File: src/rtl/sfpp_add_arb.sv
// Two-port round-robin arbiter sharing one combinational FP adder (IDLE/EXEC/RESP).
// Optional macro SFPP_ARB_SUB_EN: op=1 flips the sign of b so the adder subtracts.
module sfpp_add_arb #(
    parameter int CNT_W = 16
) (
    input  logic             clk,
    input  logic             rst,
    input  logic             req0_valid,
    input  logic             req1_valid,
    output logic             req0_ready,
    output logic             req1_ready,
    input  logic [31:0]      req0_a,
    input  logic [31:0]      req0_b,
    input  logic [31:0]      req1_a,
    input  logic [31:0]      req1_b,
    input  logic             req0_op,
    input  logic             req1_op,
    output logic [31:0]      add_n1,
    output logic [31:0]      add_n2,
    input  logic [31:0]      add_n3,
    output logic             resp_valid,
    output logic             resp_id,
    output logic [31:0]      resp_data,
    input  logic             resp_ready,
    output logic             busy,
    output logic [CNT_W-1:0] op_count
);

    typedef enum logic [1:0] {IDLE, EXEC, RESP} state_t;

    state_t            state_reg;
    logic              ptr_reg;
    logic [31:0]       a_reg;
    logic [31:0]       b_reg;
    logic              id_reg;
    logic [31:0]       result_reg;
    logic [CNT_W-1:0]  op_count_reg;

    logic              grant_valid;
    logic              grant_id;
    logic [1:0]        ready_vec;

    // Preferred port wins when valid, otherwise the other port takes the slot.
    assign grant_valid = (state_reg == IDLE) && (req0_valid || req1_valid);
    assign grant_id    = ptr_reg ? req1_valid : !req0_valid;

    genvar gi;
    generate
        for (gi = 0; gi < 2; gi++) begin : g_ready
            assign ready_vec[gi] = grant_valid && (grant_id == 1'(gi));
        end
    endgenerate

    assign req0_ready = ready_vec[0];
    assign req1_ready = ready_vec[1];

`ifdef SFPP_ARB_SUB_EN
    logic op_reg;
    assign add_n2 = {b_reg[31] ^ op_reg, b_reg[30:0]};
`else
    logic unused_op;
    assign unused_op = req0_op ^ req1_op;
    assign add_n2    = b_reg;
`endif

    assign add_n1     = a_reg;
    assign resp_valid = (state_reg == RESP);
    assign resp_id    = id_reg;
    assign resp_data  = result_reg;
    assign busy       = (state_reg != IDLE);
    assign op_count   = op_count_reg;

    always_ff @(posedge clk) begin
        if (rst) begin
            state_reg    <= IDLE;
            ptr_reg      <= 1'b0;
            a_reg        <= '0;
            b_reg        <= '0;
            id_reg       <= 1'b0;
            result_reg   <= '0;
            op_count_reg <= '0;
`ifdef SFPP_ARB_SUB_EN
            op_reg       <= 1'b0;
`endif
        end else begin
            case (state_reg)
                IDLE: begin
                    if (grant_valid) begin
                        a_reg     <= grant_id ? req1_a : req0_a;
                        b_reg     <= grant_id ? req1_b : req0_b;
                        id_reg    <= grant_id;
                        ptr_reg   <= !grant_id;
`ifdef SFPP_ARB_SUB_EN
                        op_reg    <= grant_id ? req1_op : req0_op;
`endif
                        state_reg <= EXEC;
                    end
                end
                EXEC: begin
                    result_reg <= add_n3;
                    state_reg  <= RESP;
                end
                RESP: begin
                    if (resp_ready) begin
                        op_count_reg <= op_count_reg + CNT_W'(1);
                        state_reg    <= IDLE;
                    end
                end
                default: state_reg <= IDLE;
            endcase
        end
    end

endmodule

File: config.mk
export PLATFORM = ihp-sg13g2
export DESIGN_NAME = sfpp_add_arb
export DESIGN_NICKNAME = d
export VERILOG_FILES = /design/src/rtl/sfpp_add_arb.sv
export SDC_FILE = /design/constraint.sdc
export NUM_CORES = 1
export LEC_CHECK = 0
export BUFFER_PORTS_ARGS = -buffer_cell sg13g2_buf_2
export CAP_MARGIN = 20
export CELL_PAD_IN_SITES_DETAIL_PLACEMENT = 1
export CELL_PAD_IN_SITES_GLOBAL_PLACEMENT = 1
export CORE_ASPECT_RATIO = 1.4
export CORE_MARGIN = 17
export CORE_UTILIZATION = 41
export CTS_BUF_LIST = sg13g2_buf_2 sg13g2_buf_4 sg13g2_buf_8
export CTS_CLUSTER_SIZE = 4
export DETAILED_ROUTE_END_ITERATION = 12
export PLACE_DENSITY_LB_ADDON = 0.1
export SYNTH_ARGS = -nofsm -noshare
export SYNTH_HDL_FRONTEND = slang
export SYNTH_SLANG_ARGS = --single-unit
File: constraint.sdc
create_clock -name clk -period 3.3 [get_ports clk]
set_clock_uncertainty 0.15 [all_clocks]
set_input_delay 0.33 -clock clk [delete_from_list [all_inputs] [get_ports clk]]
set_output_delay 0.33 -clock clk [all_outputs]
set_load 0.01 [all_outputs]
==> results.json, run 1 <==
{
  "status": "finished, violations left",
  "failed_checks": "max-fanout violations",
  "num_vias": 6324,
  "setup_tns_ns": 0,
  "yosysTopAreaCellShare": 0.507,
  "die_w_um": 174,
  "setup_ws_ns": 1.52,
  "maxCapViolCount": 0,
  "route.detailed.drc": 0,
  "drv_fanout": 1,
  "setup_viol": 0,
  "period_share": 0.539,
  "finalWeightedCongestion": 0.606,
  "grt_pass1_wl_um": 47200,
  "hold_path_class": "in -> reg",
  "initial_core_util": 0.417,
  "cp.required_ns": 2.82,
  "final_layout_size_suffix_gt1_frac": 0.271,
  "ys_ff_latch": 116,
  "worst_setup_path_start_kind": "register",
  "fp-row-count": 51,
  "nFillCells": 1945,
  "ir_drop_mv": 7.14,
  "diodes": 0,
  "multiInputGateArea_mm2": 0.00457,
  "relSlewSlack": 0.864,
  "first_iter_violations": 264,
  "path_clk_slew_ns": 0.02,
  "syn_to_final_growth_pct": 41.7,
  "crit_path_max_fanout": 6,
  "finalMaxSlewViolations": 0,
  "rsz0062_at_grt": "no",
  "wl_um": 31100,
  "nWellTaps": 0,
  "cts_root_buf": "buf_8",
  "cts_tree": "done",
  "cpPeakStageDelay_ns": 0.21,
  "critPathKind": "reg -> out",
  "grt_pass1_vias": 6728,
  "yosys-top-cells-count": "132 x nor3_1, 116 x dfrbpq_1, 105 x a21oi_1",
  "core-area_mm2": 0.0268,
  "avgSynthCellArea_um2": 14.9,
  "worst_pin_slew_ns": 0.341,
  "cts.path.max_buffers": 3,
  "antenna_found_initial": 0,
  "cts_resized": 0,
  "fin_nets": 1382,
  "antenna_left": 0,
  "vias_per_cell": 5.16,
  "drt_first_pass_iters": 5,
  "port_buffers": 281,
  "worstPathArrival_ns": 1.30,
  "synth_area_mm2": 0.0112,
  "synthDistinctLibCells": 28,
  "dp_hpwl_um": 25500,
  "ys_top_cells_by_area": "dfrbpq_1 51%, nor3_1 11%, a21oi_1 8.5%",
  "grt_usage": 0.105,
  "crit_slowest_cell": "dfrbpq_1",
  "io_pins": 284,
  "grt_overflow": 0,
  "power_density_mw_per_mm2": 270,
  "power_leakage_uw": 0.648,
  "h-tree-depth": 5,
  "die_h_um": 230,
  "cts_made_buffers": 49,
  "regArea_mm2": 0.00568,
  "hold_violations": 0,
  "dieArea_mm2": 0.0399,
  "crit_chain": "or2_1, nor2_1, buf_1, nand3_1, inv_1, buf_2",
  "dominantRegCellSynth": "dfrbpq_1",
  "timing.fmax_ghz": 0.562,
  "synth-seq-area-share": 0.507,
  "synth.most_common_cell": "nor3_1",
  "dpl_worst_slack_ns": 1.45,
  "synth_warnings": 1,
  "cp-end-kind": "primary output",
  "wire_per_inst_um": 25.4,
  "syn_inst": 751,
  "postCtsSetupRepairBufs": 0,
  "min_period_ns": 1.78,
  "yosysTopAreaCell": "dfrbpq_1",
  "cts_num_sinks": 116,
  "clk_latency_ns": 0.29,
  "grt_max_degree": 17,
  "hold_buffers": 0
}
==> metrics by stage <==
stage / util / hold slack [ns] / std cells / instance area, um^2 / power [uW]
floorplan: - / 0.143 / 866 / 12000 / 2430
global placement: 0.546 / 0.136 / 1164 / 14700 / 2680
detailed placement: 0.546 / 0.140 / 1164 / 14700 / 2700
CTS: 0.591 / 0.0271 / 1225 / 15900 / 4320
global route: 0.591 / 0.0146 / 1225 / 15900 / 4470
finish: 0.591 / 0.0523 / 1225 / 15900 / 4290
==> layer usage <==
| layer | part of all wire | wire (um) | track usage |
|---|---|---|---|
| Metal4 | 0.022 | 686 | 0.00198 |
| Metal3 | 0.44 | 13500 | 0.158 |
| Metal2 | 0.54 | 16800 | 0.277 |
| Metal5 | 0 | 0 | 0 |
==> layout by cell type (no fill, tap or decap), types with 49 or more instances in the layout <==
| cell type | count |
|---|---|
| nor2_1 | 80 |
| a21oi_1 | 105 |
| dfrbpq_1 | 116 |
| buf_1 | 86 |
| and3_1 | 64 |
| buf_2 | 281 |
| nor3_1 | 132 |
| tiehi | 116 |
| inv_1 | 83 |
| buf_8 | 49 |
| nand2_1 | 70 |
==> path summary, 6_finish.rpt <==
path	start	to	slack [ns]	depth (start not counted)
max	state_reg[1]$_SDFFE_PP0P_	req1_ready	1.52	6
min	add_n3[24]	resp_data[24]$_SDFFE_PP0P_	0.05	3
max reg2reg	ptr_reg$_SDFFE_PP0P_	add_n1[24]$_SDFFE_PP0P_	1.67	8
min reg2reg	resp_data[12]$_SDFFE_PP0P_	resp_data[12]$_SDFFE_PP0P_	0.14	2
==> cell families (layout without fill, tap and decap cells) <==
kind of cell | after synthesis | in the layout | share of synthesized area
buffers and inverters | 140 | 499 | 0.0842
DFF | 116 | 116 | 0.507
other | 1 | 116 | 0.000648
muxes | 2 | 2 | 0.00324
and+or+nand+nor | 373 | 373 | 0.304
AOI/OAI and AO/OA | 111 | 111 | 0.0899
xor gates and xnor gates | 8 | 8 | 0.0104
==> cell type report <==
cell class / count / area share
repair buffers: 367 / 0.200
inverters: 71 / 0.0243
clock inverters: 12 / 0.00412
flip-flops and latches: 116 / 0.358
tie cells: 116 / 0.0530
clock buffers: 49 / 0.0728
multi-input cells: 494 / 0.288
==> worst max-delay path, delay by kind of cell (launching register included) <==
kind	cells	cell delay, ns
buffers and inverters	3	0.36
DFF	1	0.21
and+or+nand+nor	3	0.42
==> where the power goes <==
group | internal [uW] | switching (uW)
combinational | 250 | 320
sequential | 2070 | 41.2
clock | 1090 | 514
Power figures use the tool's default switching activity.
==> inputs of run 2 (changes only) <==
- CORE_UTILIZATION: 41 -> 38
- clock period: 3.3 -> 1.85 ns (I/O delays scaled with it)
==> results.json, run 2 (synthesis results as in run 1) <==
{
  "route.detailed.drc": 0,
  "grt_usage": 0.106,
  "holdPathEnd": "add_n1[23]$_SDFFE_PP0P_",
  "drv_fanout": 1,
  "rr_worst_depth": 5,
  "setup_viol": 0,
  "period_share": 0.870,
  "fp-row-count": 53,
  "multiInputGateArea_mm2": 0.00457,
  "relSlewSlack": 0.859,
  "ir_drop_mv": 9.18,
  "min_from": "req0_a[23]",
  "die_w_um": 179,
  "vias_per_cell": 5.10,
  "wire_per_inst_um": 26.3,
  "postCtsSetupRepairBufs": 0,
  "core-area_mm2": 0.0289,
  "port_buffers": 281,
  "drt_first_pass_iters": 5,
  "min_period_ns": 1.61,
  "cts_root_buf": "buf_8",
  "cp-end-kind": "register",
  "path_clk_slew_ns": 0.03,
  "holdPathStages": 5,
  "cts.path.max_buffers": 3,
  "maxCapViolCount": 0,
  "worst_pin_slew_ns": 0.353,
  "clk_latency_ns": 0.30,
  "power_leakage_uw": 0.739,
  "final_layout_size_suffix_gt1_frac": 0.274,
  "num_vias": 6502,
  "wl_um": 33500,
  "status": "finished, violations left",
  "r2r_end": "op_count[10]$_SDFFE_PP0P_",
  "cts_num_sinks": 116,
  "nFillCells": 2085,
  "dieArea_mm2": 0.0425,
  "grt_overflow": 0,
  "layout_commonest_cell": "buf_2",
  "rr_startpoint": "state_reg[1]$_SDFFE_PP0P_",
  "finalMaxSlewViolations": 0,
  "critPathKind": "in -> reg",
  "fin_cells": 1276,
  "rrSetupSlack_ns": 0.36,
  "worstPathArrival_ns": 1.63,
  "grt_pass1_vias": 7150,
  "antenna_found_initial": 0,
  "mostFrequentLayoutCells": "291 x buf_2, 132 x nor3_1, 116 x dfrbpq_1, 116 x tiehi, 105 x a21oi_1",
  "diodes": 0,
  "antenna_left": 0,
  "dp_cells": 1180,
  "setup_tns_ns": 0,
  "io_pins": 284,
  "nWellTaps": 0,
  "cp.required_ns": 1.88,
  "cts_made_buffers": 49,
  "dp_hpwl_um": 26000,
  "fin_nets": 1433,
  "holdWs_ns": 0.0139,
  "worst_setup_path_start_kind": "input port",
  "crit_path_max_fanout": 8,
  "die_h_um": 237,
  "hold_violations": 0,
  "regArea_mm2": 0.00568,
  "rsz0062_at_grt": "no",
  "first_iter_violations": 314,
  "syn_to_final_growth_pct": 48.7,
  "initial_core_util": 0.387,
  "cts_tree": "done",
  "failed_checks": "max-fanout violations",
  "timing.fmax_ghz": 0.621,
  "h-tree-depth": 5,
  "hold_path_class": "in -> reg",
  "grt_max_degree": 17,
  "power_density_mw_per_mm2": 468,
  "finalWeightedCongestion": 0.578,
  "grt_pass1_wl_um": 50700
}
==> run 2: cell count changes in the layout (fill, tap and decap cells not counted), sizes merged <==
cell,delta
dlygate4sd3,+35
buf,+16
==> run 2: repair_timing <==
item | in CTS | in global routing
resized for setup | 0 | 1
setup endpoints to repair | 0 | 1
hold buffers | 35 | 0
endpoints found under the hold margin | 36 | 0
==> run 2: layer usage <==
| layer | wire length (um) | GRT usage | share of wire |
|---|---|---|---|
| Metal2 | 18600 | 0.277 | 0.56 |
| Metal3 | 14300 | 0.156 | 0.43 |
| Metal4 | 538 | 0.00221 | 0.016 |
| Metal5 | 0 | 0 | 0 |
==> run 2: how the worst max path moves through the flow <==
stage	start	slack, ns	endpoint	cells past startpoint
2_1_floorplan	op_count[3]$_SDFFE_PP0P_	0.60	op_count[15]$_SDFFE_PP0P_	4
3_3_place_gp	resp_ready	0.35	op_count[10]$_SDFFE_PP0P_	6
3_5_place_dp	resp_ready	0.34	op_count[10]$_SDFFE_PP0P_	6
4_1_cts	state_reg[1]$_SDFFE_PP0P_	0.18	req1_ready	5
5_1_grt	ptr_reg$_SDFFE_PP0P_	0.15	req1_ready	6
6_report	resp_ready	0.24	op_count[10]$_SDFFE_PP0P_	7
==> run 2: stage by stage <==
step	area, um^2	utilization	total power, uW	setup slack [ns]
after CTS	16600	0.575	7820	0.185
after global placement	14900	0.513	4830	0.353
after detailed placement	14900	0.513	4860	0.343
after global routing	16700	0.575	8100	0.150
final	16700	0.575	7790	0.240
after floorplan	12000	-	4330	0.598
==> run 2: cell type report <==
class / count / area share
clock buffers: 49 / 0.0694
inverters: 71 / 0.0232
clock inverters: 12 / 0.00392
flip-flops and latches: 116 / 0.341
repair buffers: 418 / 0.237
multi-input cells: 494 / 0.274
tie cells: 116 / 0.0506
==> run 2: report_power, final <==
group          internal, uW  total [uW]  switching [uW]
registers              3690        3760            75.7
clock network          1950        2900             946
logic                   515        1120             608
==> run 2: worst max-delay path: stages <==
cell and delay [ns]:
dlygate4sd3_1 0.36, buf_2 0.10, nand3b_1 0.28, or4_1 0.35
buf_1 0.14, or3_1 0.14, a21oi_1 0.07
==> inputs of run 3 (changes only) <==
- ABC_AREA: not set -> 1
- CORE_UTILIZATION: 38 -> 36
==> results.json, run 3 <==
{
  "die_h_um": 224,
  "wl_metal2_um": 21600,
  "rr_startpoint": "state_reg[0]$_SDFFE_PP0P_",
  "io_pins": 284,
  "synth_area_mm2": 0.00925,
  "cts.path.max_buffers": 3,
  "min_from": "rst",
  "clk_latency_ns": 0.30,
  "grt_usage": 0.136,
  "nWellTaps": 0,
  "cp.required_ns": 1.88,
  "crit_cells": 10,
  "rsz0062_at_grt": "yes",
  "place_area_mm2": 0.0129,
  "mostFrequentLayoutCells": "290 x buf_2, 160 x dlygate4sd3_1, 116 x dfrbpq_1, 116 x tiehi, 77 x a21oi_1",
  "timing.fmax_ghz": 0.563,
  "die_w_um": 169,
  "cts_tree": "done",
  "busiest_layer": "Metal2",
  "r2r_end": "add_n1[9]$_SDFFE_PP0P_",
  "crit_chain": "nor2_1, inv_1, a21oi_2, inv_2, nor2_2, buf_4, buf_1, nand2_1, a21oi_1, dlygate4sd3_1",
  "cts_root_buf": "buf_8",
  "syn_inst": 527,
  "power_leakage_uw": 0.522,
  "ir_drop_mv": 8.36,
  "finalPower_uw": 7900,
  "path_clk_slew_ns": 0.02,
  "worst_pin_slew_ns": 0.221,
  "syn_to_final_growth_pct": 82.6,
  "avgSynthCellArea_um2": 17.5,
  "diodes": 0,
  "cts_made_buffers": 49,
  "ys_ff_latch": 116,
  "wire_per_inst_um": 32.8,
  "grt_pass1_vias": 6917,
  "initial_core_util": 0.370,
  "holdPathStages": 3,
  "worstPathArrival_ns": 1.80,
  "antenna_left": 0,
  "grt_pass1_wl_um": 56600,
  "route.detailed.drc": 0,
  "fp-row-count": 49,
  "num_vias": 6620,
  "h-tree-depth": 5,
  "finalMaxSlewViolations": 0,
  "relSlewSlack": 0.912,
  "metal4_usage": 0.0179,
  "drv_fanout": 1,
  "ys_top_cells_by_area": "dfrbpq_1 61%, a21oi_1 7.7%, a22oi_1 5.0%",
  "vias_per_cell": 5.55,
  "layout_commonest_cell": "buf_2",
  "path_buf_inv": 5,
  "worst_setup_path_start_kind": "register",
  "power_density_mw_per_mm2": 468,
  "cp-end-kind": "register",
  "setup_viol": 0,
  "dominantRegCellSynth": "dfrbpq_1",
  "rrSetupSlack_ns": 0.07,
  "port_buffers": 281,
  "hold_path_class": "in -> reg",
  "yosys-top-cells-count": "116 x dfrbpq_1, 78 x a21oi_1, 50 x nand2_1",
  "antenna_found_initial": 0,
  "critPathKind": "reg -> reg",
  "final_layout_size_suffix_gt1_frac": 0.299,
  "fin_cells": 1192,
  "post-route-util": 0.676,
  "yosysTopAreaCell": "dfrbpq_1",
  "metal2_usage": 0.361,
  "synth.most_common_cell": "dfrbpq_1",
  "failed_checks": "max-fanout violations",
  "grt_max_degree": 17,
  "rr_worst_depth": 10,
  "synth_warnings": 1,
  "dp_hpwl_um": 23100,
  "holdPathEnd": "add_n2[21]$_SDFFE_PP0P_",
  "nFillCells": 1607,
  "grt_overflow": 0,
  "wl_um": 39100,
  "synth-seq-area-share": 0.615,
  "hold_violations": 0,
  "fin_nets": 1349,
  "drt_first_pass_iters": 4,
  "critPathTopFamily": "buffers and inverters",
  "dieArea_mm2": 0.0379,
  "finalWeightedCongestion": 0.617,
  "yosysTopAreaCellShare": 0.615,
  "synthDistinctLibCells": 22,
  "cpPeakStageDelay_ns": 0.38,
  "period_share": 0.961,
  "grt_util_metal3": 0.185,
  "crit_slowest_cell": "dlygate4sd3_1",
  "status": "finished, violations left",
  "stdcell_area_mm2": 0.0169,
  "first_iter_violations": 411,
  "wl_metal4_um": 2110,
  "maxCapViolCount": 0,
  "crit_path_max_fanout": 8,
  "core-area_mm2": 0.0250,
  "min_period_ns": 1.78,
  "wl_metal3_um": 15400,
  "cts_num_sinks": 116,
  "dp_cells": 950
}
## run 3: where the power goes
part	internal [uW]	switching [uW]	total (uW)
registers	3690	102	3790
clock network	1950	991	2940
logic	579	580	1160
## run 3: layer usage
| metal | share of wire | vias to the layer above |
|---|---|---|
| Metal1 | - | 3133 |
| Metal2 | 0.55 | 3246 |
| Metal3 | 0.39 | 241 |
| Metal4 | 0.054 | 0 |
| Metal5 | 0 | - |
## run 3: logic make-up (layout without fill, tap and decap cells)
family	Yosys count	after routing	share of synthesized area
buffers and inverters	87	637	0.0614
AOI/OAI and AO/OA	177	177	0.194
DFF	116	116	0.615
and+or+nand+nor	146	146	0.129
other	1	116	0.000785
## run 3: worst register-to-register path: cells and delay by family (launching register included)
kind,cells,stage delay [ns]
buffers and inverters,5,0.82
AND/OR/NAND/NOR,3,0.30
AO/OA/AOI/OAI,2,0.18
flip-flops,1,0.20
## run 3: area by class of cell
class,count,area [um^2],area share
clock buffer,49,1160,0.0685
sequential,116,5680,0.337
multi-input combinational,323,3000,0.178
tie,116,842,0.0499
clock inverter,12,65.3,0.00387
timing repair buffer,528,5860,0.347
inverter,48,269,0.0159
## run 3: per-stage QoR
stage | setup WS (ns) | setup TNS [ns] | hold WS (ns)
finish | 0.0731 | 0 | 0.0951
global route | -0.0609 | -0.280 | 0.0979
CTS | 0.0151 | 0 | 0.0551
detailed placement | 0.119 | 0 | 0.165
global placement | 0.198 | 0 | 0.153
floorplan | 0.334 | 0 | 0.134
## run 3: worst max path at each step
stage | from | to | slack [ns]
global route | state_reg[0]$_SDFFE_PP0P_ | add_n1[9]$_SDFFE_PP0P_ | -0.06
global placement | resp_ready | op_count[15]$_SDFFE_PP0P_ | 0.20
finish | state_reg[0]$_SDFFE_PP0P_ | add_n1[9]$_SDFFE_PP0P_ | 0.07
detailed placement | resp_ready | op_count[15]$_SDFFE_PP0P_ | 0.12
CTS | state_reg[0]$_SDFFE_PP0P_ | add_n1[0]$_SDFFE_PP0P_ | 0.02
floorplan | op_count[1]$_SDFFE_PP0P_ | op_count[15]$_SDFFE_PP0P_ | 0.33
## run 3: repair_timing
| action | CTS | global route |
|---|---|---|
| hold buffers | 161 | 0 |
| endpoints found under the hold margin | 98 | 0 |
| setup endpoints to repair | 1 | 36 |
| pin swaps | 0 | 6 |
| setup buffers | 0 | 21 |
| gates resized for setup | 1 | 11 |
